This run uses the IHP SG13G2 PDK with a modified .lib file. The gates' delay, capacitance and power values were changed, so the results differ from those of the original IHP SG13G2. The other PDK files (.lef, .gds, wire RC) are unchanged.

===== src/rtl/lamp_conflict_guard.sv =====
// Lamp conflict guard: registered pass-through of the 14 lamp drives, with filtered and latched
// conflict/sanity faults that force flashing amber. Optional LAMP_GUARD_LOG_EN adds a fault counter.
module lamp_conflict_guard #(
    parameter int unsigned FILTER_CYC = 4,
    parameter int unsigned BOOT_CYC   = 20_000_000,
    parameter int unsigned FLASH_DIV  = 5_000_000
) (
    input  logic       clk,
    input  logic       rst,
    input  logic       service_i,
    input  logic       clear_i,
    input  logic [3:0] grn_i,
    input  logic [3:0] ylw_i,
    input  logic [3:0] red_i,
    input  logic       ped_grn_i,
    input  logic       ped_red_i,
    output logic [3:0] grn_o,
    output logic [3:0] ylw_o,
    output logic [3:0] red_o,
    output logic       ped_grn_o,
    output logic       ped_red_o,
    output logic       fault_o,
    output logic [1:0] fault_code_o
`ifdef LAMP_GUARD_LOG_EN
    ,
    output logic [7:0] fault_cnt_o
`endif
);

    localparam int unsigned FW = $clog2(FILTER_CYC + 1);
    localparam int unsigned BW = $clog2(BOOT_CYC + 1);
    localparam int unsigned DW = $clog2(FLASH_DIV + 1);

    localparam logic [1:0] ST_BOOT  = 2'd0;
    localparam logic [1:0] ST_PASS  = 2'd1;
    localparam logic [1:0] ST_FAULT = 2'd2;

    localparam logic [1:0] CODE_NONE  = 2'b00;
    localparam logic [1:0] CODE_GRN   = 2'b01;
    localparam logic [1:0] CODE_PED   = 2'b10;
    localparam logic [1:0] CODE_SANE  = 2'b11;

    logic [1:0]    state_q, state_d;
    logic [FW-1:0] flt_cnt_q, flt_cnt_d;
    logic [BW-1:0] boot_cnt_q, boot_cnt_d;
    logic [DW-1:0] flash_cnt_q, flash_cnt_d;
    logic          phase_q, phase_d;
    logic [3:0]    grn_q, grn_d;
    logic [3:0]    ylw_q, ylw_d;
    logic [3:0]    red_q, red_d;
    logic          ped_grn_q, ped_grn_d;
    logic          ped_red_q, ped_red_d;
    logic          fault_q, fault_d;
    logic [1:0]    code_q, code_d;
`ifdef LAMP_GUARD_LOG_EN
    logic [7:0]    fault_cnt_q, fault_cnt_d;
`endif

    logic       grn_conflict;
    logic       ped_conflict;
    logic       sanity_err;
    logic [3:0] head_bad;
    logic [1:0] viol_code;
    logic       viol;

    // Violation classification; x & (x-1) is non-zero exactly when more than one green is lit.
    always_comb begin
        grn_conflict = |(grn_i & (grn_i - 4'd1));
        ped_conflict = ped_grn_i & (|grn_i);
        for (int i = 0; i < 4; i++) begin
            head_bad[i] = ~((grn_i[i] ^ ylw_i[i] ^ red_i[i]) & ~(grn_i[i] & ylw_i[i] & red_i[i]));
        end
        sanity_err = ~service_i & ((|head_bad) | (ped_grn_i & ped_red_i));
        if (grn_conflict) begin
            viol_code = CODE_GRN;
        end else if (ped_conflict) begin
            viol_code = CODE_PED;
        end else if (sanity_err) begin
            viol_code = CODE_SANE;
        end else begin
            viol_code = CODE_NONE;
        end
        viol = (viol_code != CODE_NONE);
    end

    // Next-state and registered-output logic.
    always_comb begin
        state_d     = state_q;
        flt_cnt_d   = flt_cnt_q;
        boot_cnt_d  = boot_cnt_q;
        flash_cnt_d = flash_cnt_q;
        phase_d     = phase_q;
        fault_d     = fault_q;
        code_d      = code_q;
`ifdef LAMP_GUARD_LOG_EN
        fault_cnt_d = fault_cnt_q;
`endif
        grn_d       = 4'h0;
        ylw_d       = 4'h0;
        red_d       = 4'hF;
        ped_grn_d   = 1'b0;
        ped_red_d   = 1'b1;

        case (state_q)
            ST_BOOT: begin
                if (boot_cnt_q == BW'(BOOT_CYC - 1)) begin
                    boot_cnt_d = '0;
                    state_d    = ST_PASS;
                end else begin
                    boot_cnt_d = boot_cnt_q + BW'(1);
                end
            end
            ST_PASS: begin
                if (viol) begin
                    if (flt_cnt_q == FW'(FILTER_CYC - 1)) begin
                        state_d     = ST_FAULT;
                        flt_cnt_d   = '0;
                        code_d      = viol_code;
                        fault_d     = 1'b1;
                        flash_cnt_d = '0;
                        phase_d     = 1'b1;
`ifdef LAMP_GUARD_LOG_EN
                        if (fault_cnt_q != 8'hFF) begin
                            fault_cnt_d = fault_cnt_q + 8'd1;
                        end
`endif
                    end else begin
                        flt_cnt_d = flt_cnt_q + FW'(1);
                    end
                end else begin
                    flt_cnt_d = '0;
                end
            end
            ST_FAULT: begin
                if (clear_i && !viol) begin
                    state_d   = ST_PASS;
                    fault_d   = 1'b0;
                    flt_cnt_d = '0;
                end else if (flash_cnt_q == DW'(FLASH_DIV - 1)) begin
                    flash_cnt_d = '0;
                    phase_d     = ~phase_q;
                end else begin
                    flash_cnt_d = flash_cnt_q + DW'(1);
                end
            end
            default: begin
                state_d = ST_BOOT;
            end
        endcase

        // Lamps follow the state being entered so fault flashing starts on the entry edge.
        if (state_q == ST_BOOT) begin
            grn_d = 4'h0;
        end else if (state_d == ST_FAULT) begin
            red_d     = 4'h0;
            ped_red_d = 1'b0;
            ylw_d     = {4{phase_d}};
        end else begin
            grn_d     = grn_i;
            ylw_d     = ylw_i;
            red_d     = red_i;
            ped_grn_d = ped_grn_i;
            ped_red_d = ped_red_i;
        end
    end

    always_ff @(posedge clk or posedge rst) begin
        if (rst) begin
            state_q     <= ST_BOOT;
            flt_cnt_q   <= '0;
            boot_cnt_q  <= '0;
            flash_cnt_q <= '0;
            phase_q     <= 1'b0;
            grn_q       <= 4'h0;
            ylw_q       <= 4'h0;
            red_q       <= 4'hF;
            ped_grn_q   <= 1'b0;
            ped_red_q   <= 1'b1;
            fault_q     <= 1'b0;
            code_q      <= CODE_NONE;
`ifdef LAMP_GUARD_LOG_EN
            fault_cnt_q <= 8'h00;
`endif
        end else begin
            state_q     <= state_d;
            flt_cnt_q   <= flt_cnt_d;
            boot_cnt_q  <= boot_cnt_d;
            flash_cnt_q <= flash_cnt_d;
            phase_q     <= phase_d;
            grn_q       <= grn_d;
            ylw_q       <= ylw_d;
            red_q       <= red_d;
            ped_grn_q   <= ped_grn_d;
            ped_red_q   <= ped_red_d;
            fault_q     <= fault_d;
            code_q      <= code_d;
`ifdef LAMP_GUARD_LOG_EN
            fault_cnt_q <= fault_cnt_d;
`endif
        end
    end

    assign grn_o        = grn_q;
    assign ylw_o        = ylw_q;
    assign red_o        = red_q;
    assign ped_grn_o    = ped_grn_q;
    assign ped_red_o    = ped_red_q;
    assign fault_o      = fault_q;
    assign fault_code_o = code_q;
`ifdef LAMP_GUARD_LOG_EN
    assign fault_cnt_o  = fault_cnt_q;
`endif

endmodule


===== config.mk =====
export PLATFORM = ihp-sg13g2
export DESIGN_NAME = lamp_conflict_guard
export DESIGN_NICKNAME = d
export VERILOG_FILES = /design/src/rtl/lamp_conflict_guard.sv
export SDC_FILE = /design/constraint.sdc
export NUM_CORES = 1
export LEC_CHECK = 0
export ABC_AREA = 1
export BUFFER_PORTS_ARGS = -buffer_cell sg13g2_buf_4
export CORE_ASPECT_RATIO = 0.75
export CORE_MARGIN = 20
export CORE_UTILIZATION = 30
export CTS_BUF_LIST = sg13g2_buf_8 sg13g2_buf_16
export DETAILED_ROUTE_END_ITERATION = 10
export HOLD_SLACK_MARGIN = 0.15
export LIB_FILES = /design/modified/sg13g2_stdcell_typ_1p20V_25C.lib
export PLACE_DENSITY = 0.52
export SLEW_MARGIN = 10
export SYNTH_ARGS = -nofsm -noshare
export SYNTH_HDL_FRONTEND = slang
export SYNTH_SLANG_ARGS = --single-unit

===== constraint.sdc =====
create_clock -name clk -period 4.5 [get_ports clk]
set_clock_uncertainty 0.2 [all_clocks]
set_input_delay 0.225 -clock clk [delete_from_list [all_inputs] [get_ports clk]]
set_output_delay 0.225 -clock clk [all_outputs]
set_load 0.01 [all_outputs]

===== ihp-sg13g2_excerpts/config.mk =====
# From ihp-sg13g2/config.mk (excerpt)
# The design's config.mk overrides what is set with ?=.
export DONT_USE_CELLS += \
sg13g2_lgcp_1 \
sg13g2_sighold \
sg13g2_slgcp_1 \
sg13g2_dfrbp_2
export MIN_ROUTING_LAYER    ?= Metal2
export MAX_ROUTING_LAYER    ?= Metal5

===== ihp-sg13g2_excerpts/tech.lef =====
# From ihp-sg13g2/lef/sg13g2_tech.lef (excerpt)
LAYER Metal1
  TYPE ROUTING ;
  DIRECTION HORIZONTAL ;
  PITCH 0.42 ;
  WIDTH 0.16 ;
END Metal1
LAYER Metal2
  TYPE ROUTING ;
  DIRECTION VERTICAL ;
  PITCH 0.48 ;
  WIDTH 0.20 ;
END Metal2
LAYER Metal3
  TYPE ROUTING ;
  DIRECTION HORIZONTAL ;
  PITCH 0.42 ;
  WIDTH 0.20 ;
END Metal3
LAYER Metal4
  TYPE ROUTING ;
  DIRECTION VERTICAL ;
  PITCH 0.48 ;
  WIDTH 0.20 ;
END Metal4
LAYER Metal5
  TYPE ROUTING ;
  DIRECTION HORIZONTAL ;
  PITCH 0.42 ;
  WIDTH 0.20 ;
END Metal5
# From ihp-sg13g2/lef/sg13g2_stdcell.lef (excerpt)
SITE CoreSite
  CLASS CORE ;
  SIZE 0.48 BY 3.78 ;
END CoreSite

===== ihp-sg13g2_excerpts/setRC.tcl =====
# From ihp-sg13g2/setRC.tcl (excerpt)
# Resistance in kohm and capacitance in pF, per um of wire. Final timing uses extracted values instead.
set_layer_rc -layer Metal2 -resistance 2.53519E-03 -capacitance 1.69121E-04
set_layer_rc -layer Metal3 -resistance 1.54329E-03 -capacitance 1.82832E-04
set_layer_rc -layer Metal4 -resistance 6.31424E-04 -capacitance 1.66454E-04
set_layer_rc -layer Metal5 -resistance 6.84051E-04 -capacitance 8.57431E-05
set_wire_rc -signal -resistance 2.07259E-03 -capacitance 1.73072E-04
set_wire_rc -clock -resistance 2.48603E-03 -capacitance 1.44812E-04

===== ihp-sg13g2_excerpts/modified/cells.lib =====
/* Modified .lib (not the original IHP SG13G2 values) */
/* An excerpt, not the whole library; the values are the modified ones that the flow read. It holds,
   for a selection of cell families, the type with the most total area after synthesis of the first
   run. Some cells of the worst setup path after synthesis of the first run are included. Delay
   tables are given for some arcs of that path, cut to the rows and columns near its slews and
   loads. Of an arc's conditions, only those that set its delay on the path are kept. Further tables
   are examples, with their first few index points only. Everything else is left out. */
/* /design/modified/sg13g2_stdcell_typ_1p20V_25C.lib (modified) */
library (sg13g2_stdcell_typ_1p20V_25C) {
  delay_model : table_lookup;
  capacitive_load_unit (1,pf);
  leakage_power_unit : "1pW";
  time_unit : "1ns";
  voltage_unit : "1V";
  nom_voltage : 1.2;
  power_lut_template (POWER_7x7ds1) {
    variable_1 : input_transition_time;
    variable_2 : total_output_net_capacitance;
  }
  lu_table_template (TIMING_DELAY_7x7ds1) {
    variable_1 : input_net_transition;
    variable_2 : total_output_net_capacitance;
  }
  power_lut_template (passive_POWER_7x1ds1) {
    variable_1 : input_transition_time;
  }
  cell (sg13g2_a21oi_1) {
    area : 9.072;
    cell_leakage_power : 98.4502;
    pin (Y) {
      direction : "output";
      function : "!((A1*A2)+B1)";
    }
    pin (A1) {
      direction : "input";
      capacitance : 0.00382768;
      rise_capacitance : 0.00379212;
      fall_capacitance : 0.00386324;
    }
    pin (A2) {
      direction : "input";
      capacitance : 0.00387285;
      rise_capacitance : 0.00393169;
      fall_capacitance : 0.00381401;
    }
    pin (B1) {
      direction : "input";
      capacitance : 0.00365543;
      rise_capacitance : 0.00374498;
      fall_capacitance : 0.00356589;
    }
  }
  cell (sg13g2_a221oi_1) {
    area : 14.5152;
    pin (Y) {
      direction : "output";
      function : "!((A1*A2)+(B1*B2)+C1)";
      timing () {
        related_pin : "B1";
        timing_sense : negative_unate;
        timing_type : combinational;
        when : "(A1 * !A2 * B2 * !C1)";
        cell_rise (TIMING_DELAY_7x7ds1) {
          index_1 ("0.0186, 0.0966");
          index_2 ("0.001, 0.0234, 0.039");
          values ( \
            "0.0763485, 0.236986, 0.34703", \
            "0.097684, 0.26076, 0.371282" \
          );
        }
      }
    }
    pin (A1) {
      direction : "input";
      capacitance : 0.00376752;
      rise_capacitance : 0.00373539;
      fall_capacitance : 0.00379965;
    }
    pin (A2) {
      direction : "input";
      capacitance : 0.00381314;
      rise_capacitance : 0.00387447;
      fall_capacitance : 0.00375182;
    }
    pin (B1) {
      direction : "input";
      capacitance : 0.00371415;
      rise_capacitance : 0.00370359;
      fall_capacitance : 0.00372472;
    }
    pin (B2) {
      direction : "input";
      capacitance : 0.00383615;
      rise_capacitance : 0.00391827;
      fall_capacitance : 0.00375404;
    }
    pin (C1) {
      direction : "input";
      capacitance : 0.00362699;
      rise_capacitance : 0.00372538;
      fall_capacitance : 0.00352861;
    }
  }
  cell (sg13g2_and3_1) {
    area : 12.7008;
    cell_leakage_power : 82.1307;
    pin (X) {
      direction : "output";
      function : "(A*B*C)";
      timing () {
        related_pin : "A";
        timing_sense : positive_unate;
        timing_type : combinational;
        cell_rise (TIMING_DELAY_7x7ds1) {
          index_1 ("0.0186, 0.0966");
          index_2 ("0.001, 0.0234, 0.039");
          values ( \
            "0.0800114, 0.147302, 0.186429", \
            "0.108313, 0.176058, 0.215441" \
          );
        }
      }
    }
    pin (A) {
      direction : "input";
      capacitance : 0.00299215;
      rise_capacitance : 0.00298375;
      fall_capacitance : 0.00300054;
    }
    pin (B) {
      direction : "input";
      capacitance : 0.002967;
      rise_capacitance : 0.00301671;
      fall_capacitance : 0.0029173;
    }
    pin (C) {
      direction : "input";
      capacitance : 0.00297653;
      rise_capacitance : 0.0030404;
      fall_capacitance : 0.00291265;
    }
  }
  cell (sg13g2_buf_2) {
    area : 9.072;
    pin (X) {
      direction : "output";
      function : "A";
      timing () {
        related_pin : "A";
        timing_sense : positive_unate;
        timing_type : combinational;
        cell_rise (TIMING_DELAY_7x7ds1) {
          index_1 ("0.0186, 0.0966");
          index_2 ("0.001, 0.0468");
          values ( \
            "0.0476581, 0.107272", \
            "0.0794821, 0.140015" \
          );
        }
      }
    }
    pin (A) {
      direction : "input";
      capacitance : 0.00311692;
      rise_capacitance : 0.00316897;
      fall_capacitance : 0.00306487;
    }
  }
  cell (sg13g2_buf_8) {
    area : 23.5872;
    cell_leakage_power : 512.591;
    pin (X) {
      direction : "output";
      function : "A";
    }
    pin (A) {
      direction : "input";
      capacitance : 0.0101933;
      rise_capacitance : 0.0103635;
      fall_capacitance : 0.010023;
    }
  }
  cell (sg13g2_dfrbpq_1) {
    area : 48.9888;
    cell_leakage_power : 510.516;
    pin (Q) {
      direction : "output";
      function : "IQ";
      timing () {
        related_pin : "CLK";
        timing_sense : non_unate;
        timing_type : rising_edge;
        cell_rise (TIMING_DELAY_7x7ds1) {
          index_1 ("0.0186, 0.0966, 0.174");
          index_2 ("0.001, 0.0234, 0.039");
          values ( \
            "0.12036, 0.170598, 0.203951", \
            "0.14929, 0.199971, 0.233413", \
            "0.169055, 0.219643, 0.253077" \
          );
        }
      }
    }
    pin (CLK) {
      direction : "input";
      capacitance : 0.00357289;
      rise_capacitance : 0.00383046;
      fall_capacitance : 0.00327238;
      internal_power () {
        rise_power (passive_POWER_7x1ds1) {
          index_1 ("0.0186, 0.0966, 0.174");
          values ( \
            "0.00938978, 0.00906142, 0.00908386" \
          );
        }
      }
    }
    pin (D) {
      direction : "input";
      capacitance : 0.00183131;
      rise_capacitance : 0.00181829;
      fall_capacitance : 0.00184434;
    }
    pin (RESET_B) {
      direction : "input";
      capacitance : 0.00656179;
      rise_capacitance : 0.0065746;
      fall_capacitance : 0.00655111;
    }
    ff (IQ,IQN) {
      clear : "RESET_B'";
      clocked_on : "CLK";
      next_state : "D";
    }
  }
  cell (sg13g2_inv_1) {
    area : 5.4432;
    cell_leakage_power : 38.432;
    pin (Y) {
      direction : "output";
      function : "!(A)";
      internal_power () {
        related_pin : "A";
        rise_power (POWER_7x7ds1) {
          index_1 ("0.0186, 0.0966, 0.174");
          index_2 ("0.001, 0.0234");
          values ( \
            "0.000971757, 0.00124962", \
            "0.000971469, 0.00109494", \
            "0.0010889, 0.0010593" \
          );
        }
      }
    }
    pin (A) {
      direction : "input";
      capacitance : 0.0028101;
      rise_capacitance : 0.00286082;
      fall_capacitance : 0.0027594;
    }
  }
  cell (sg13g2_inv_4) {
    area : 10.8864;
    pin (Y) {
      direction : "output";
      function : "!(A)";
      timing () {
        related_pin : "A";
        timing_sense : negative_unate;
        timing_type : combinational;
        cell_rise (TIMING_DELAY_7x7ds1) {
          index_1 ("0.0186, 0.0966");
          index_2 ("0.001, 0.0936");
          values ( \
            "0.01671, 0.0844096", \
            "0.031066, 0.126824" \
          );
        }
      }
    }
    pin (A) {
      direction : "input";
      capacitance : 0.0109967;
      rise_capacitance : 0.0111939;
      fall_capacitance : 0.0107994;
    }
  }
  cell (sg13g2_mux2_1) {
    area : 18.144;
    cell_leakage_power : 197.071;
    pin (X) {
      direction : "output";
      function : "(!S*A0)+(S*A1)";
      timing () {
        related_pin : "A0";
        timing_sense : positive_unate;
        timing_type : combinational;
        cell_rise (TIMING_DELAY_7x7ds1) {
          index_1 ("0.0186, 0.0966, 0.174");
          index_2 ("0.001, 0.0234, 0.039");
          values ( \
            "0.0917597, 0.173782, 0.225339", \
            "0.133007, 0.215416, 0.267085", \
            "0.161076, 0.244522, 0.296357" \
          );
        }
      }
    }
    pin (A0) {
      direction : "input";
      capacitance : 0.00280836;
      rise_capacitance : 0.00285124;
      fall_capacitance : 0.00276546;
    }
    pin (A1) {
      direction : "input";
      capacitance : 0.00291346;
      rise_capacitance : 0.00295617;
      fall_capacitance : 0.00287074;
    }
    pin (S) {
      direction : "input";
      capacitance : 0.00510081;
      rise_capacitance : 0.00514756;
      fall_capacitance : 0.00505407;
    }
  }
  cell (sg13g2_nand2_1) {
    area : 7.2576;
    cell_leakage_power : 77.9958;
    pin (Y) {
      direction : "output";
      function : "!(A*B)";
      internal_power () {
        related_pin : "B";
        rise_power (POWER_7x7ds1) {
          index_1 ("0.0186, 0.0966");
          index_2 ("0.001, 0.0234, 0.039");
          values ( \
            "0.000997438, 0.00107288, 0.00106026", \
            "0.000919433, 0.00100327, 0.00100593" \
          );
        }
      }
    }
    pin (A) {
      direction : "input";
      capacitance : 0.00380943;
      rise_capacitance : 0.00386448;
      fall_capacitance : 0.00375437;
    }
    pin (B) {
      direction : "input";
      capacitance : 0.00393112;
      rise_capacitance : 0.00408676;
      fall_capacitance : 0.00377546;
    }
  }
  cell (sg13g2_nand2_2) {
    area : 10.8864;
    pin (Y) {
      direction : "output";
      function : "!(A*B)";
      timing () {
        related_pin : "B";
        timing_sense : negative_unate;
        timing_type : combinational;
        cell_fall (TIMING_DELAY_7x7ds1) {
          index_1 ("0.0186, 0.0966, 0.174");
          index_2 ("0.001, 0.0468, 0.078");
          values ( \
            "0.0251548, 0.0998887, 0.149758", \
            "0.0430166, 0.127615, 0.178021", \
            "0.0530447, 0.151277, 0.203967" \
          );
        }
      }
    }
    pin (A) {
      direction : "input";
      capacitance : 0.00738094;
      rise_capacitance : 0.00750317;
      fall_capacitance : 0.00725872;
    }
    pin (B) {
      direction : "input";
      capacitance : 0.00754133;
      rise_capacitance : 0.00785705;
      fall_capacitance : 0.00722561;
    }
  }
  cell (sg13g2_nand3_1) {
    area : 9.072;
    pin (Y) {
      direction : "output";
      function : "!(A*B*C)";
      timing () {
        related_pin : "B";
        timing_sense : negative_unate;
        timing_type : combinational;
        cell_fall (TIMING_DELAY_7x7ds1) {
          index_1 ("0.174, 0.3294, 0.6408");
          index_2 ("0.001, 0.0234");
          values ( \
            "0.0723277, 0.190958", \
            "0.0896565, 0.231395", \
            "0.113669, 0.296767" \
          );
        }
      }
      timing () {
        related_pin : "C";
        timing_sense : negative_unate;
        timing_type : combinational;
        cell_fall (TIMING_DELAY_7x7ds1) {
          index_1 ("0.0186, 0.0966");
          index_2 ("0.001, 0.0234");
          values ( \
            "0.0428633, 0.144385", \
            "0.0621697, 0.167822" \
          );
        }
      }
    }
    pin (A) {
      direction : "input";
      capacitance : 0.0038013;
      rise_capacitance : 0.00384878;
      fall_capacitance : 0.00375382;
    }
    pin (B) {
      direction : "input";
      capacitance : 0.00397253;
      rise_capacitance : 0.00411168;
      fall_capacitance : 0.00383337;
    }
    pin (C) {
      direction : "input";
      capacitance : 0.0039325;
      rise_capacitance : 0.00409233;
      fall_capacitance : 0.00377268;
    }
  }
  cell (sg13g2_nor3_1) {
    area : 9.072;
    cell_leakage_power : 57.0505;
    pin (Y) {
      direction : "output";
      function : "!(A+B+C)";
      timing () {
        related_pin : "C";
        timing_sense : negative_unate;
        timing_type : combinational;
        cell_rise (TIMING_DELAY_7x7ds1) {
          index_1 ("0.0186, 0.0966");
          index_2 ("0.001, 0.0234");
          values ( \
            "0.0516718, 0.240549", \
            "0.0751323, 0.268201" \
          );
        }
      }
    }
    pin (A) {
      direction : "input";
      capacitance : 0.00361318;
      rise_capacitance : 0.00356416;
      fall_capacitance : 0.00366218;
    }
    pin (B) {
      direction : "input";
      capacitance : 0.00362671;
      rise_capacitance : 0.00361518;
      fall_capacitance : 0.00363826;
    }
    pin (C) {
      direction : "input";
      capacitance : 0.00347851;
      rise_capacitance : 0.00357142;
      fall_capacitance : 0.00338561;
    }
  }
  cell (sg13g2_o21ai_1) {
    area : 9.072;
    cell_leakage_power : 105.111;
    pin (Y) {
      direction : "output";
      function : "!((A1+A2)*B1)";
      timing () {
        related_pin : "A1";
        timing_sense : negative_unate;
        timing_type : combinational;
        cell_rise (TIMING_DELAY_7x7ds1) {
          index_1 ("0.0186, 0.0966");
          index_2 ("0.001, 0.0234");
          values ( \
            "0.0621626, 0.207973", \
            "0.0886739, 0.23811" \
          );
        }
      }
    }
    pin (A1) {
      direction : "input";
      capacitance : 0.00482132;
      rise_capacitance : 0.00495378;
      fall_capacitance : 0.00468886;
    }
    pin (A2) {
      direction : "input";
      capacitance : 0.00477706;
      rise_capacitance : 0.00504438;
      fall_capacitance : 0.00450973;
    }
    pin (B1) {
      direction : "input";
      capacitance : 0.00458977;
      rise_capacitance : 0.00471846;
      fall_capacitance : 0.00446109;
    }
  }
  cell (sg13g2_xnor2_1) {
    area : 14.5152;
    cell_leakage_power : 105.174;
    pin (Y) {
      direction : "output";
      function : "!(A^B)";
      timing () {
        related_pin : "A";
        timing_sense : non_unate;
        timing_type : combinational;
        cell_rise (TIMING_DELAY_7x7ds1) {
          index_1 ("0.0186, 0.0966, 0.174");
          index_2 ("0.001, 0.0234");
          values ( \
            "0.0669072, 0.22929", \
            "0.100783, 0.268857", \
            "0.121828, 0.303031" \
          );
        }
      }
    }
    pin (A) {
      direction : "input";
      capacitance : 0.00770185;
      rise_capacitance : 0.00774732;
      fall_capacitance : 0.00765638;
    }
    pin (B) {
      direction : "input";
      capacitance : 0.00697098;
      rise_capacitance : 0.00700017;
      fall_capacitance : 0.0069418;
    }
  }
}

Results with the modified .lib:
# After elaboration in Yosys (flattened, before gate mapping)
# Cells that the tools add are included.
# totals
output_inout_bits	17
word_cells	110
reg_bits	71
# op_classes
bitwise	35
n_mux	37
addsub	4
n_reduce_logical	12
eq_ne	10
# op_table
cell	count
23-bit two-way mux	4
23-bit one-hot mux with 2 select lines	1
25-bit by 1-bit adder with 25-bit output, second input constant	1
25-bit equality test, second input constant	1
25-bit two-way mux	1
4-bit two-way mux	6
23-bit by 1-bit adder with 23-bit output, second input constant	1
23-bit equality test, second input constant	1
1-bit AND	15
2-bit two-way mux	7
4-bit OR reduction	3
1-bit two-way mux	11
1-bit NOT	10
3-bit two-way mux	3
2-bit inequality test, second input constant	4
4-bit AND reduction	2
1-bit XOR	8
2-bit one-hot mux with 3 select lines	1
3-bit one-hot mux with 2 select lines	1
4-bit AND	1
2-bit equality test, second input constant	2
1-bit one-hot mux with 2 select lines	2
2-bit nonzero test	2
4-bit by 1-bit subtractor with 4-bit output, second input constant	1
other kinds (9)	9

# Longest topological paths before layout
# Gate-level depths: netlist of the first run.
# depth
depth_word	19
ltp_mapped	17
mapped_depth_nobuf	16

# Worst setup path after synthesis of the first run
# OpenSTA, ideal clock, no wires.
# synth_timing
path_type	input port to flip-flop
from	input grn_i[2]
to	register grn_q[0] (netlist: grn_o[0])
arrival_time_ns	1.134
path_stages	10
slack_ns	3.065
required_time_ns	4.199
cell_sequence	inv_4 -> nand3_1 -> a221oi_1 -> nand3_1 -> nand3_1 -> buf_2 -> nand2_2 -> buf_4 -> buf_8 -> nor3_1
# synth_via
elab_chain_len	19
# synth_lines
element	line_no	text
start, declared	12	input logic [3:0] grn_i,
1-bit AND (2 in series)	71	head_bad[i] = ~((grn_i[i] ^ ylw_i[i] ^ red_i[i]) & ~(grn_i[i] & ylw_i[i] & red_i[i]));
1-bit NOT	71	
1-bit AND	71	
1-bit NOT	71	
4-bit OR reduction	73	sanity_err = ~service_i & ((|head_bad) | (ped_grn_i & ped_red_i));
1-bit bitwise OR	73	
1-bit AND	73	
2-bit two-way mux	78	end else if (sanity_err) begin
(+4 left out)	--	
1-bit logical AND	135	if (clear_i && !viol) begin
2-bit two-way mux	135	
2-bit one-hot mux with 3 select lines (*)	104	case (state_q)
named net state_d[1]	43	logic [1:0] state_q, state_d;
2-bit equality test (*)	154	end else if (state_d == ST_FAULT) begin
4-bit two-way mux (*)	154	
4-bit two-way mux (*)	152	if (state_q == ST_BOOT) begin
named net grn_d[0]	48	logic [3:0] grn_q, grn_d;
end signal, assigned	190	grn_q <= grn_d;
end, declared	48	
# The timed path passes the listed nets; every way through them passes the cells marked *.
# A chain may end at the register's enable or synchronous reset.

# Worst setup path in the final report of the first run
# layout_timing
from	input red_i[1]
to	register flash_cnt_q[9]
# layout_via
elab_chain_len	15
# layout_lines
element	line_no	text
start, declared	14	input logic [3:0] red_i,
1-bit AND	71	
1-bit NOT	71	
1-bit AND (*)	71	
1-bit NOT (*)	71	
4-bit OR reduction (*)	73	
1-bit bitwise OR (*)	73	
1-bit AND (*)	73	
2-bit two-way mux (*)	78	
2-bit two-way mux (*)	76	end else if (ped_conflict) begin
2-bit two-way mux (*)	74	if (grn_conflict) begin
2-bit nonzero test (*)	83	viol = (viol_code != CODE_NONE);
1-bit zero test	135	
1-bit logical AND	135	
2-bit inequality test (no line)	--	
4-bit AND reduction (no line) (*)	--	
end signal, assigned	188	flash_cnt_q <= flash_cnt_d;
end, declared	46	logic [DW-1:0] flash_cnt_q, flash_cnt_d;
# Every way passes the cells marked *; elsewhere a longest branch is shown, timed or not.

# Use of the excerpt's cells after synthesis of the first run
# synth_cells_by_type
cell_type	count	area_um2
dfrbpq_1	71	3478.2
nand2_1	73	529.8
inv_1	81	440.9
nand3_1	30	272.2
a21oi_1	27	244.9
nor3_1	20	181.4
o21ai_1	20	181.4
xnor2_1	10	145.2
and3_1	5	63.5
inv_4	5	54.4
buf_8	2	47.2
nand2_2	2	21.8
mux2_1	1	18.1
a221oi_1	1	14.5
buf_2	1	9.1
other types (17)	93	923.4
all cells	442	6626.1

# Slew, load and delay along the worst setup path after synthesis of the first run
# OpenSTA, ideal clock, no wires.
# synth_path_start
path_type	input port to flip-flop
port_arrival_ns	0.2250
# synth_arcs
cell_type	pins	edge_in_out	input_slew_ns	load_cap_pF	cell_delay_ns
inv_4	A to Y	fall to rise	0.0000	0.0155	0.0228
nand3_1	C to Y	rise to fall	0.0202	0.0082	0.0761
a221oi_1	B1 to Y	fall to rise	0.0688	0.0171	0.2066
nand3_1	B to Y	rise to fall	0.2231	0.0151	0.1572
nand3_1	A to Y	fall to rise	0.1247	0.0032	0.0468
buf_2	A to X	rise to rise	0.0361	0.0360	0.1005
nand2_2	B to Y	rise to fall	0.0708	0.0188	0.0687
buf_4	A to X	fall to fall	0.0561	0.0472	0.0958
buf_8	A to X	fall to fall	0.0432	0.0368	0.0743
nor3_1	C to Y	fall to rise	0.0255	0.0018	0.0607
# synth_capture
arrival_time_ns	1.1343
required_time_ns	4.1991
slack_ns	3.0648

Results with the modified .lib:
==> results.cfg, run 1 <==
[logic_synthesis]
ys_types = 32
synth-seq-cells = 71
netlist.area_leader.share_pct = 52.5
synth_seq_area_share_pct = 52.5
yosys.area.top_type = dfrbpq_1
syn_area_um2 = 6630
synthTopCellsByArea = dfrbpq_1, nand2_1, inv_1
synthFlopType = dfrbpq_1
synth_cells = 442
ys_warn_count = 1
synth_nets = 460
avgSynthCellArea_um2 = 15.0

[place]
place_congestion = 0.493
portBuffers = 34
pre_cts_ws_ns = 2.57
place_hpwl_um = 9390

[sta]
setup_viol = 0
drv_fanout = 1
fmax_mhz = 432
fin_ws_ns = 2.19
rsz0062_at_grt = no
fin_crit_ns = 2.31
slew_headroom_pct = 83.0
final_hold_viol_count = 0
slew_violations = 0
tns_ns = 0
fin_crit_sh_pct = 51.4
max_slew.worst_pin.slew_ns = 0.427

[setup_path]
worstPathRequired_ns = 4.47
crit_arrival_ns = 2.29
path_class = in -> reg
cp-start-kind = primary input
rr_worst_depth = 14
cp-end-kind = register
cp_max_fo = 8

[cts]
root_buffer = buf_8
numCtsBuffers = 17
clock_sinks = 71
clkLatencyLatePin_ns = 0.27
clk_path_buf_depth = 2
cts_tree = done
holdBufCountCts = 94
clkTransAtPathRegs_ns = 0.02
cts_resized = 0
htree_num_levels = 4
cts_setup_buffers = 0

[route]
drc_errors = 0
wl_metal2_um = 6770
drt-total-wl_um = 13800
viasPerCell = 5.70
ant_nets = 0
drt_iter0_drc = 101
drtPass1Iterations = 4
dr_wl_metal3_um = 6780
wl_per_cell_um = 22.7
vias = 3459
wl_metal4_um = 255

[layout]
antenna_cells = 0
drive_above_1_share_pct = 11.4
nNetsFinal = 618
synthToLayoutAreaGrowth_pct = 43.2

[grt]
grt_use_total_pct = 5.36
grt_max_degree = 17
antenna_found_initial = 0
grt_overflow = 0
grt_pass1_wl_um = 22400
first_global_vias = 3658

[outcome]
violations = max-fanout violations
status = finished with violations

[floorplanning]
pin_count = 35
die_h_um = 169
chipWidth_um = 212
core-area_um2 = 21400
initial_core_util_pct = 31.0
die_area_um2 = 35700
n_tap_cell = 0
rows = 33

[run]
cap_violations = 0

[power]
p_total_mw = 1.30
powerDensity_nw_per_um2 = 137
p_leak_nw = 630
ir_worst_vdd_uv = 1950

[hold_path]
min_delay_path_depth = 2
hold_class = reg -> reg
## cells in the mapped netlist, types with 3 or more instances
library cell,instances
nor2b_1,7
nor2_1,23
nor2_2,4
o21ai_1,20
nand2_1,73
nand2b_1,14
inv_1,81
nand3_1,30
and3_1,5
inv_4,5
nor4_1,7
nor3_2,3
xnor2_1,10
a21oi_1,27
a21o_1,5
a22oi_1,3
nand4_1,14
nor3_1,20
dfrbpq_1,71
## logic make-up (layout without fill, tap and decap cells)
group | after synthesis | count (layout) | share of synthesized area, %
AO/OA/AOI/OAI | 57 | 57 | 8.32
buffers and inverters | 93 | 258 | 8.87
XOR/XNOR | 12 | 12 | 2.63
multiplexers | 1 | 1 | 0.274
AND/OR/NAND/NOR | 208 | 208 | 27.4
flip-flops | 71 | 71 | 52.5
## registers in the layout, summed over array words and instances (netlist names), 2 cells and up
name	flops
boot_cnt_q	25
fault_code_o	2
flash_cnt_q	23
flt_cnt_q	3
grn_o	4
red_o	4
state_q	2
ylw_o	4
## area by class of cell
type                       count  area, um^2
clock buffer                  17         749
clock inverter                 9        49.0
fill                        1267       11900
inverter                      87         503
multi-input combinational    278        2560
sequential                    71        3480
timing repair buffer         145        2150
## per-stage QoR
step,instances,utilization (%),cell area (um^2),hold WS (ns)
after floorplan,442,-,6630,0.00994
after global placement,487,33.5,7160,0.0227
after detailed placement,487,33.5,7160,0.0211
after CTS,607,44.4,9490,0.151
after global routing,607,44.4,9490,0.178
final,607,44.4,9490,0.144
## final timing paths
check	to	slack (ns)	from
worst max-delay path	flash_cnt_q[9]$_DFFE_PP0P_	2.19	red_i[1]
worst min-delay path	boot_cnt_q[18]$_DFFE_PP0P_	0.14	boot_cnt_q[16]$_DFFE_PP0P_
worst max register to register	boot_cnt_q[22]$_DFFE_PP0P_	2.31	boot_cnt_q[0]$_DFFE_PP0P_
worst min register to register	boot_cnt_q[18]$_DFFE_PP0P_	0.14	boot_cnt_q[16]$_DFFE_PP0P_
max in group asynchronous	grn_o[1]$_DFF_PP0_	2.79	rst
min in group asynchronous	boot_cnt_q[14]$_DFFE_PP0P_	0.42	rst
## cell usage in the layout (no fill, tap or decap), types with 7 or more instances in the layout
cell	instances
inv_1	90
buf_1	17
buf_16	16
nand2_1	73
a21oi_1	27
nor2_1	23
nor4_1	7
nor2b_1	7
nand3_1	30
dlygate4sd3_1	94
xnor2_1	10
nand2b_1	14
nor3_1	20
o21ai_1	20
nand4_1	14
buf_4	34
dfrbpq_1	71
## layer usage
layer   up-vias  share of wire, %  track usage [%]
Metal4        0               1.8            0.100
Metal3       43                49             9.39
Metal1     1808                 -                -
Metal5        -                 0                0
Metal2     1608                49             12.3
## worst max-delay path, cell delays in order
cell	delay (ns)
dlygate4sd3_1	0.31
buf_4	0.07
inv_1	0.07
nand2_1	0.05
nand2b_1	0.03
nand2_1	0.03
nand2_1	0.03
nor2_1	0.03
nand2_1	0.03
nand2_1	0.09
nand3_1	0.08
nand3_1	0.26
nand2_2	0.16
inv_4	0.05
buf_1	0.13
nor2_1	0.14
nand2_1	0.10
nor2b_1	0.08
dlygate4sd3_1	0.32
## power by group
part,internal (mW),switching [mW]
combinational,0.0109,0.0244
clock,0.285,0.266
sequential,0.709,0
No activity file was read; power rests on OpenSTA's default activity.
==> inputs of run 2 (changes only) <==
ABC_AREA = 0   (was 1)
PLACE_DENSITY = 0.53   (was 0.52)
clock period = 2.3 ns   (was 4.5 ns; I/O delays follow)
Results with the modified .lib:
==> results.cfg, run 2 <==
[grt]
grt_pass1_wl_um = 22300
grt_use_total_pct = 5.42
grt_overflow = 0
antenna_found_initial = 0
first_global_vias = 3549
grt_max_degree = 17

[floorplanning]
chipWidth_um = 211
n_tap_cell = 0
rows = 33
initial_core_util_pct = 30.9
pin_count = 35
die_h_um = 168
die_area_um2 = 35500
core-area_um2 = 21300

[layout]
regMostFlops = boot_cnt_q
antenna_cells = 0
final_cell_mix = dlygate4sd3_1, dfrbpq_1, nor2_1
nNetsFinal = 573
drive_above_1_share_pct = 10.7
largest_reg_flops = 25
synthToLayoutAreaGrowth_pct = 44.8
reg_top3 = boot_cnt_q x25, flash_cnt_q x23
final_common_cell = dlygate4sd3_1
utilization_pct = 44.8
stdcell_count = 562

[sta]
drv_fanout = 1
rsz0062_at_grt = no
final_hold_viol_count = 0
slew_violations = 0
tns_ns = 0
setup_viol = 0
slew_headroom_pct = 84.1
fmax_mhz = 477
max_slew.worst_pin.slew_ns = 0.400
fin_crit_sh_pct = 91.1
fin_crit_ns = 2.09

[logic_synthesis]
synthTopCellsByArea = dfrbpq_1, xnor2_1, nor2_1
netlist.area_leader.share_pct = 52.9
synth_cells = 390
yosys.area.top_type = dfrbpq_1
synth_nets = 408
synthMostInstantiatedCell = dfrbpq_1
synthFlopType = dfrbpq_1
syn_area_um2 = 6570
synth-seq-cells = 71
synth_seq_area_share_pct = 52.9
avgSynthCellArea_um2 = 16.9
ys_warn_count = 1
ys_types = 30
netlist_top_cells_count = dfrbpq_1, nor2_1, o21ai_1

[route]
ant_nets = 0
drt_iter0_drc = 208
viasPerCell = 5.97
drtPass1Iterations = 4
drc_errors = 0
drt-total-wl_um = 13500
vias = 3356
wl_per_cell_um = 24.1

[setup_path]
ff2ff_setup_slack_ns = 0.21
path_class = reg -> reg
worstPathRequired_ns = 2.27
cp-start-kind = register
cp_max_fo = 7
cp-end-kind = register
crit_arrival_ns = 2.06

[place]
place_hpwl_um = 9090
portBuffers = 34
place_inst = 438
place_congestion = 0.498

[cts]
cts_tree = done
clkTransAtPathRegs_ns = 0.02
clk_path_buf_depth = 2
htree_num_levels = 4
root_buffer = buf_8
clkLatencyLatePin_ns = 0.27
clock_sinks = 71
cts_resized = 0
numCtsBuffers = 17

[power]
p_leak_nw = 626
powerDensity_nw_per_um2 = 365
ir_worst_vdd_uv = 5200

[outcome]
status = finished with violations
violations = max-fanout violations

[run]
cap_violations = 0

[hold_path]
hold_class = reg -> reg
-- run 2: changes by cell type after synthesis, moves of 6 or more --
cell and delta:
a21oi_1 -6, and2_1 +11, and4_1 +6, buf_1 +7, inv_1 -54, mux2_1 +10
nand2_1 -52, nand3_1 -14, nand4_1 +7, nor2_1 +29, nor3_1 -10, o21ai_1 +8
xnor2_1 +17
-- run 2: final timing paths --
kind	from	depth (start not counted)	to
worst max register to register	state_q[0]$_DFF_PP0_	10	boot_cnt_q[21]$_DFFE_PP0P_
worst max-delay path	state_q[0]$_DFF_PP0_	10	boot_cnt_q[21]$_DFFE_PP0P_
max in group asynchronous	rst	5	ped_grn_o$_DFF_PP0_
worst min register to register	boot_cnt_q[15]$_DFFE_PP0P_	2	boot_cnt_q[15]$_DFFE_PP0P_
min in group asynchronous	rst	3	boot_cnt_q[23]$_DFFE_PP0P_
worst min-delay path	boot_cnt_q[15]$_DFFE_PP0P_	2	boot_cnt_q[15]$_DFFE_PP0P_
-- run 2: layer usage --
metal | vias up | GRT usage, % | wire, um
Metal1 | 1745 | - | -
Metal2 | 1544 | 12.9 | 6880
Metal3 | 67 | 9.18 | 6370
Metal4 | 0 | 0 | 300
Metal5 | - | 0 | 0
-- run 2: area by class of cell --
cell class	count	area, um^2
Fill cell	1230	11700
Sequential cell	71	3480
Multi-Input combinational cell	283	2880
Timing Repair Buffer	155	2210
Clock buffer	17	749
Inverter	27	147
Clock inverter	9	49.0
-- run 2: through the flow --
stage | power [mW] | hold WS, ns | setup WS [ns] | area (um^2)
floorplan | 2.10 | -0.0258 | 0.308 | 6570
global placement | 2.27 | 0.0346 | 0.442 | 7170
detailed placement | 2.28 | 0.0362 | 0.397 | 7170
CTS | 3.50 | 0.151 | 0.0749 | 9460
global route | 3.65 | 0.178 | 0.00988 | 9520
finish | 3.48 | 0.145 | 0.205 | 9520
-- run 2: kinds of logic after synthesis --
group / Yosys count / share of synthesized area [%]
AND/OR/NAND/NOR: 179 / 24.6
flip-flops: 71 / 52.9
AO/OA/AOI/OAI: 59 / 8.64
buffers and inverters: 36 / 3.23
XOR/XNOR: 33 / 7.29
multiplexers: 12 / 3.34
-- run 2: worst max-delay path: stages, from the launching register on --
cell and delay, ns:
dfrbpq_1 0.17, nor2_1 0.23, nand4_1 0.12, buf_4 0.10, nor4_1 0.20, buf_1 0.15
and4_1 0.24, nand2_1 0.08, xor2_1 0.12, dlygate4sd3_1 0.33, nor2_1 0.05
-- run 2: timing repair --
item,4_1_cts,5_1_grt
setup endpoints to repair,0,5
setup buffers,0,7
hold buffers,91,0
endpoints found under the hold margin,68,0
-- run 2: power breakdown --
group	total [mW]	internal, mW	switching, mW
registers	1.81	1.68	0.129
logic	0.610	0.273	0.336
clock network	1.06	0.558	0.503
==> inputs of run 3 (changes only) <==
PLACE_DENSITY = unset   (was 0.53)
PLACE_DENSITY_LB_ADDON = 0.1   (was unset)
Results with the modified .lib:
==> results.cfg, run 3 (synthesis gave the netlist of run 2 again) <==
[sta]
drv_fanout = 1
fmax_mhz = 460
max_slew.worst_pin.slew_ns = 0.334
rsz0062_at_grt = no
slew_headroom_pct = 86.7
fin_crit_ns = 2.17
fin_crit_sh_pct = 94.5
fin_ws_ns = 0.126
setup_viol = 0
slew_violations = 0
tns_ns = 0
final_hold_viol_count = 0

[cts]
clk_path_buf_depth = 2
root_buffer = buf_8
cts_tree = done
clkLatencyLatePin_ns = 0.27
clock_sinks = 71
numCtsBuffers = 17
cts_resized = 0
htree_num_levels = 4
clkTransAtPathRegs_ns = 0.02

[floorplanning]
rows = 33
chipWidth_um = 211
initial_core_util_pct = 30.9
core-area_um2 = 21300
die_h_um = 168
die_area_um2 = 35500
n_tap_cell = 0
pin_count = 35

[grt]
first_global_vias = 3651
grt_pass1_wl_um = 22900
grt_max_degree = 17
antenna_found_initial = 0
grt_use_total_pct = 5.56
grt_overflow = 0

[layout]
synthToLayoutAreaGrowth_pct = 46.3
final_common_cell = dlygate4sd3_1
fillCellCount = 1254
regMostFlops = boot_cnt_q
utilization_pct = 45.2
nNetsFinal = 582
drive_above_1_share_pct = 10.2
final_cell_mix = dlygate4sd3_1, dfrbpq_1, nor2_1
reg_top3 = boot_cnt_q x25, flash_cnt_q x23
antenna_cells = 0
largest_reg_flops = 25

[hold_path]
min_delay_path_depth = 2
hold_class = reg -> reg

[setup_path]
cp-end-kind = register
worstPathRequired_ns = 2.27
cp_cell_sequence = dlygate4sd3_1 > buf_4 > o21ai_1 > nand4_1 > a22oi_1 > o21ai_1 > a21oi_1 > buf_1 > buf_2 > o21ai_1 > o21ai_1 > dlygate4sd3_1
crit_path_frequent_cell = o21ai_1
worstSetupPathDepth = 12
cp-start-kind = primary input
crit_buf_inv = 5
cp_max_fo = 6
rr_worst_depth = 8
crit_family = buffers and inverters
cpMaxStageDelayCell = dlygate4sd3_1
crit_arrival_ns = 2.15
max_stage_delay_ns = 0.33
path_class = in -> reg

[outcome]
status = finished with violations
violations = max-fanout violations

[route]
drt_iter0_drc = 109
vias = 3360
wl_metal4_um = 184
viasPerCell = 5.88
ant_nets = 0
drt-total-wl_um = 13800
wl_per_cell_um = 24.2
dr_wl_metal3_um = 6680
drtPass1Iterations = 5
wl_metal2_um = 6950
drc_errors = 0

[place]
place_congestion = 0.497
portBuffers = 34
pre_cts_ws_ns = 0.327
place_hpwl_um = 9330

[power]
powerDensity_nw_per_um2 = 362
p_leak_nw = 619
p_total_mw = 3.48
ir_worst_vdd_uv = 20600

[run]
cap_violations = 0
[run 3: timing repair]
action                                 CTS  global route
setup endpoints to repair                0             1
setup buffers                            0             4
hold buffers                            96             0
endpoints found under the hold margin   78             0
[run 3: report_power, final]
group          switching [mW]  internal [mW]
registers               0.126           1.68
clock network           0.505          0.558
logic                   0.338          0.278
[run 3: metrics by stage]
stage / instance area (um^2) / std cells / hold slack [ns]
after floorplan: 6570 / 390 / -0.0258
after global placement: 7220 / 445 / 0.0342
after detailed placement: 7220 / 445 / 0.0280
after CTS: 9590 / 567 / 0.152
after global routing: 9620 / 571 / 0.173
final: 9620 / 571 / 0.151
[run 3: worst paths after layout]
| check | startpoint | end | slack [ns] |
|---|---|---|---|
| max in group asynchronous | rst | flash_cnt_q[13]$_DFFE_PP0P_ | 1.14 |
| min reg2reg | phase_q$_DFF_PP0_ | phase_q$_DFF_PP0_ | 0.15 |
| max | ylw_i[0] | flash_cnt_q[9]$_DFFE_PP0P_ | 0.13 |
| min in group asynchronous | rst | ylw_o[0]$_DFF_PP0_ | 0.26 |
| max reg2reg | state_q[1]$_DFF_PP0_ | boot_cnt_q[24]$_DFFE_PP0P_ | 0.26 |
| min | phase_q$_DFF_PP0_ | phase_q$_DFF_PP0_ | 0.15 |
[run 3: cell type report]
type / instances / area (um^2) / share of cell area [%]
inverters: 27 / 147 / 1.53
repair buffers: 164 / 2310 / 24.0
multi-input cells: 283 / 2880 / 30.0
clock inverters: 9 / 49.0 / 0.509
clock buffers: 17 / 749 / 7.79
flip-flops and latches: 71 / 3480 / 36.2
[run 3: per-layer routing]
metal   GRT usage (%)  part of all wire (%)  up-vias
Metal3           9.74                    48       43
Metal2           12.8                    50     1554
Metal4         0.0502                   1.3        2
Metal5              0                 0.051        -
Metal1              -                     -     1761
[run 3: worst register-to-register path, delay by kind of cell, from the launching register on]
| kind | cells | stage delay [ns] |
|---|---|---|
| compound gates | 1 | 0.12 |
| flops | 1 | 0.18 |
| simple gates | 5 | 0.99 |
| buf+inv | 2 | 0.47 |
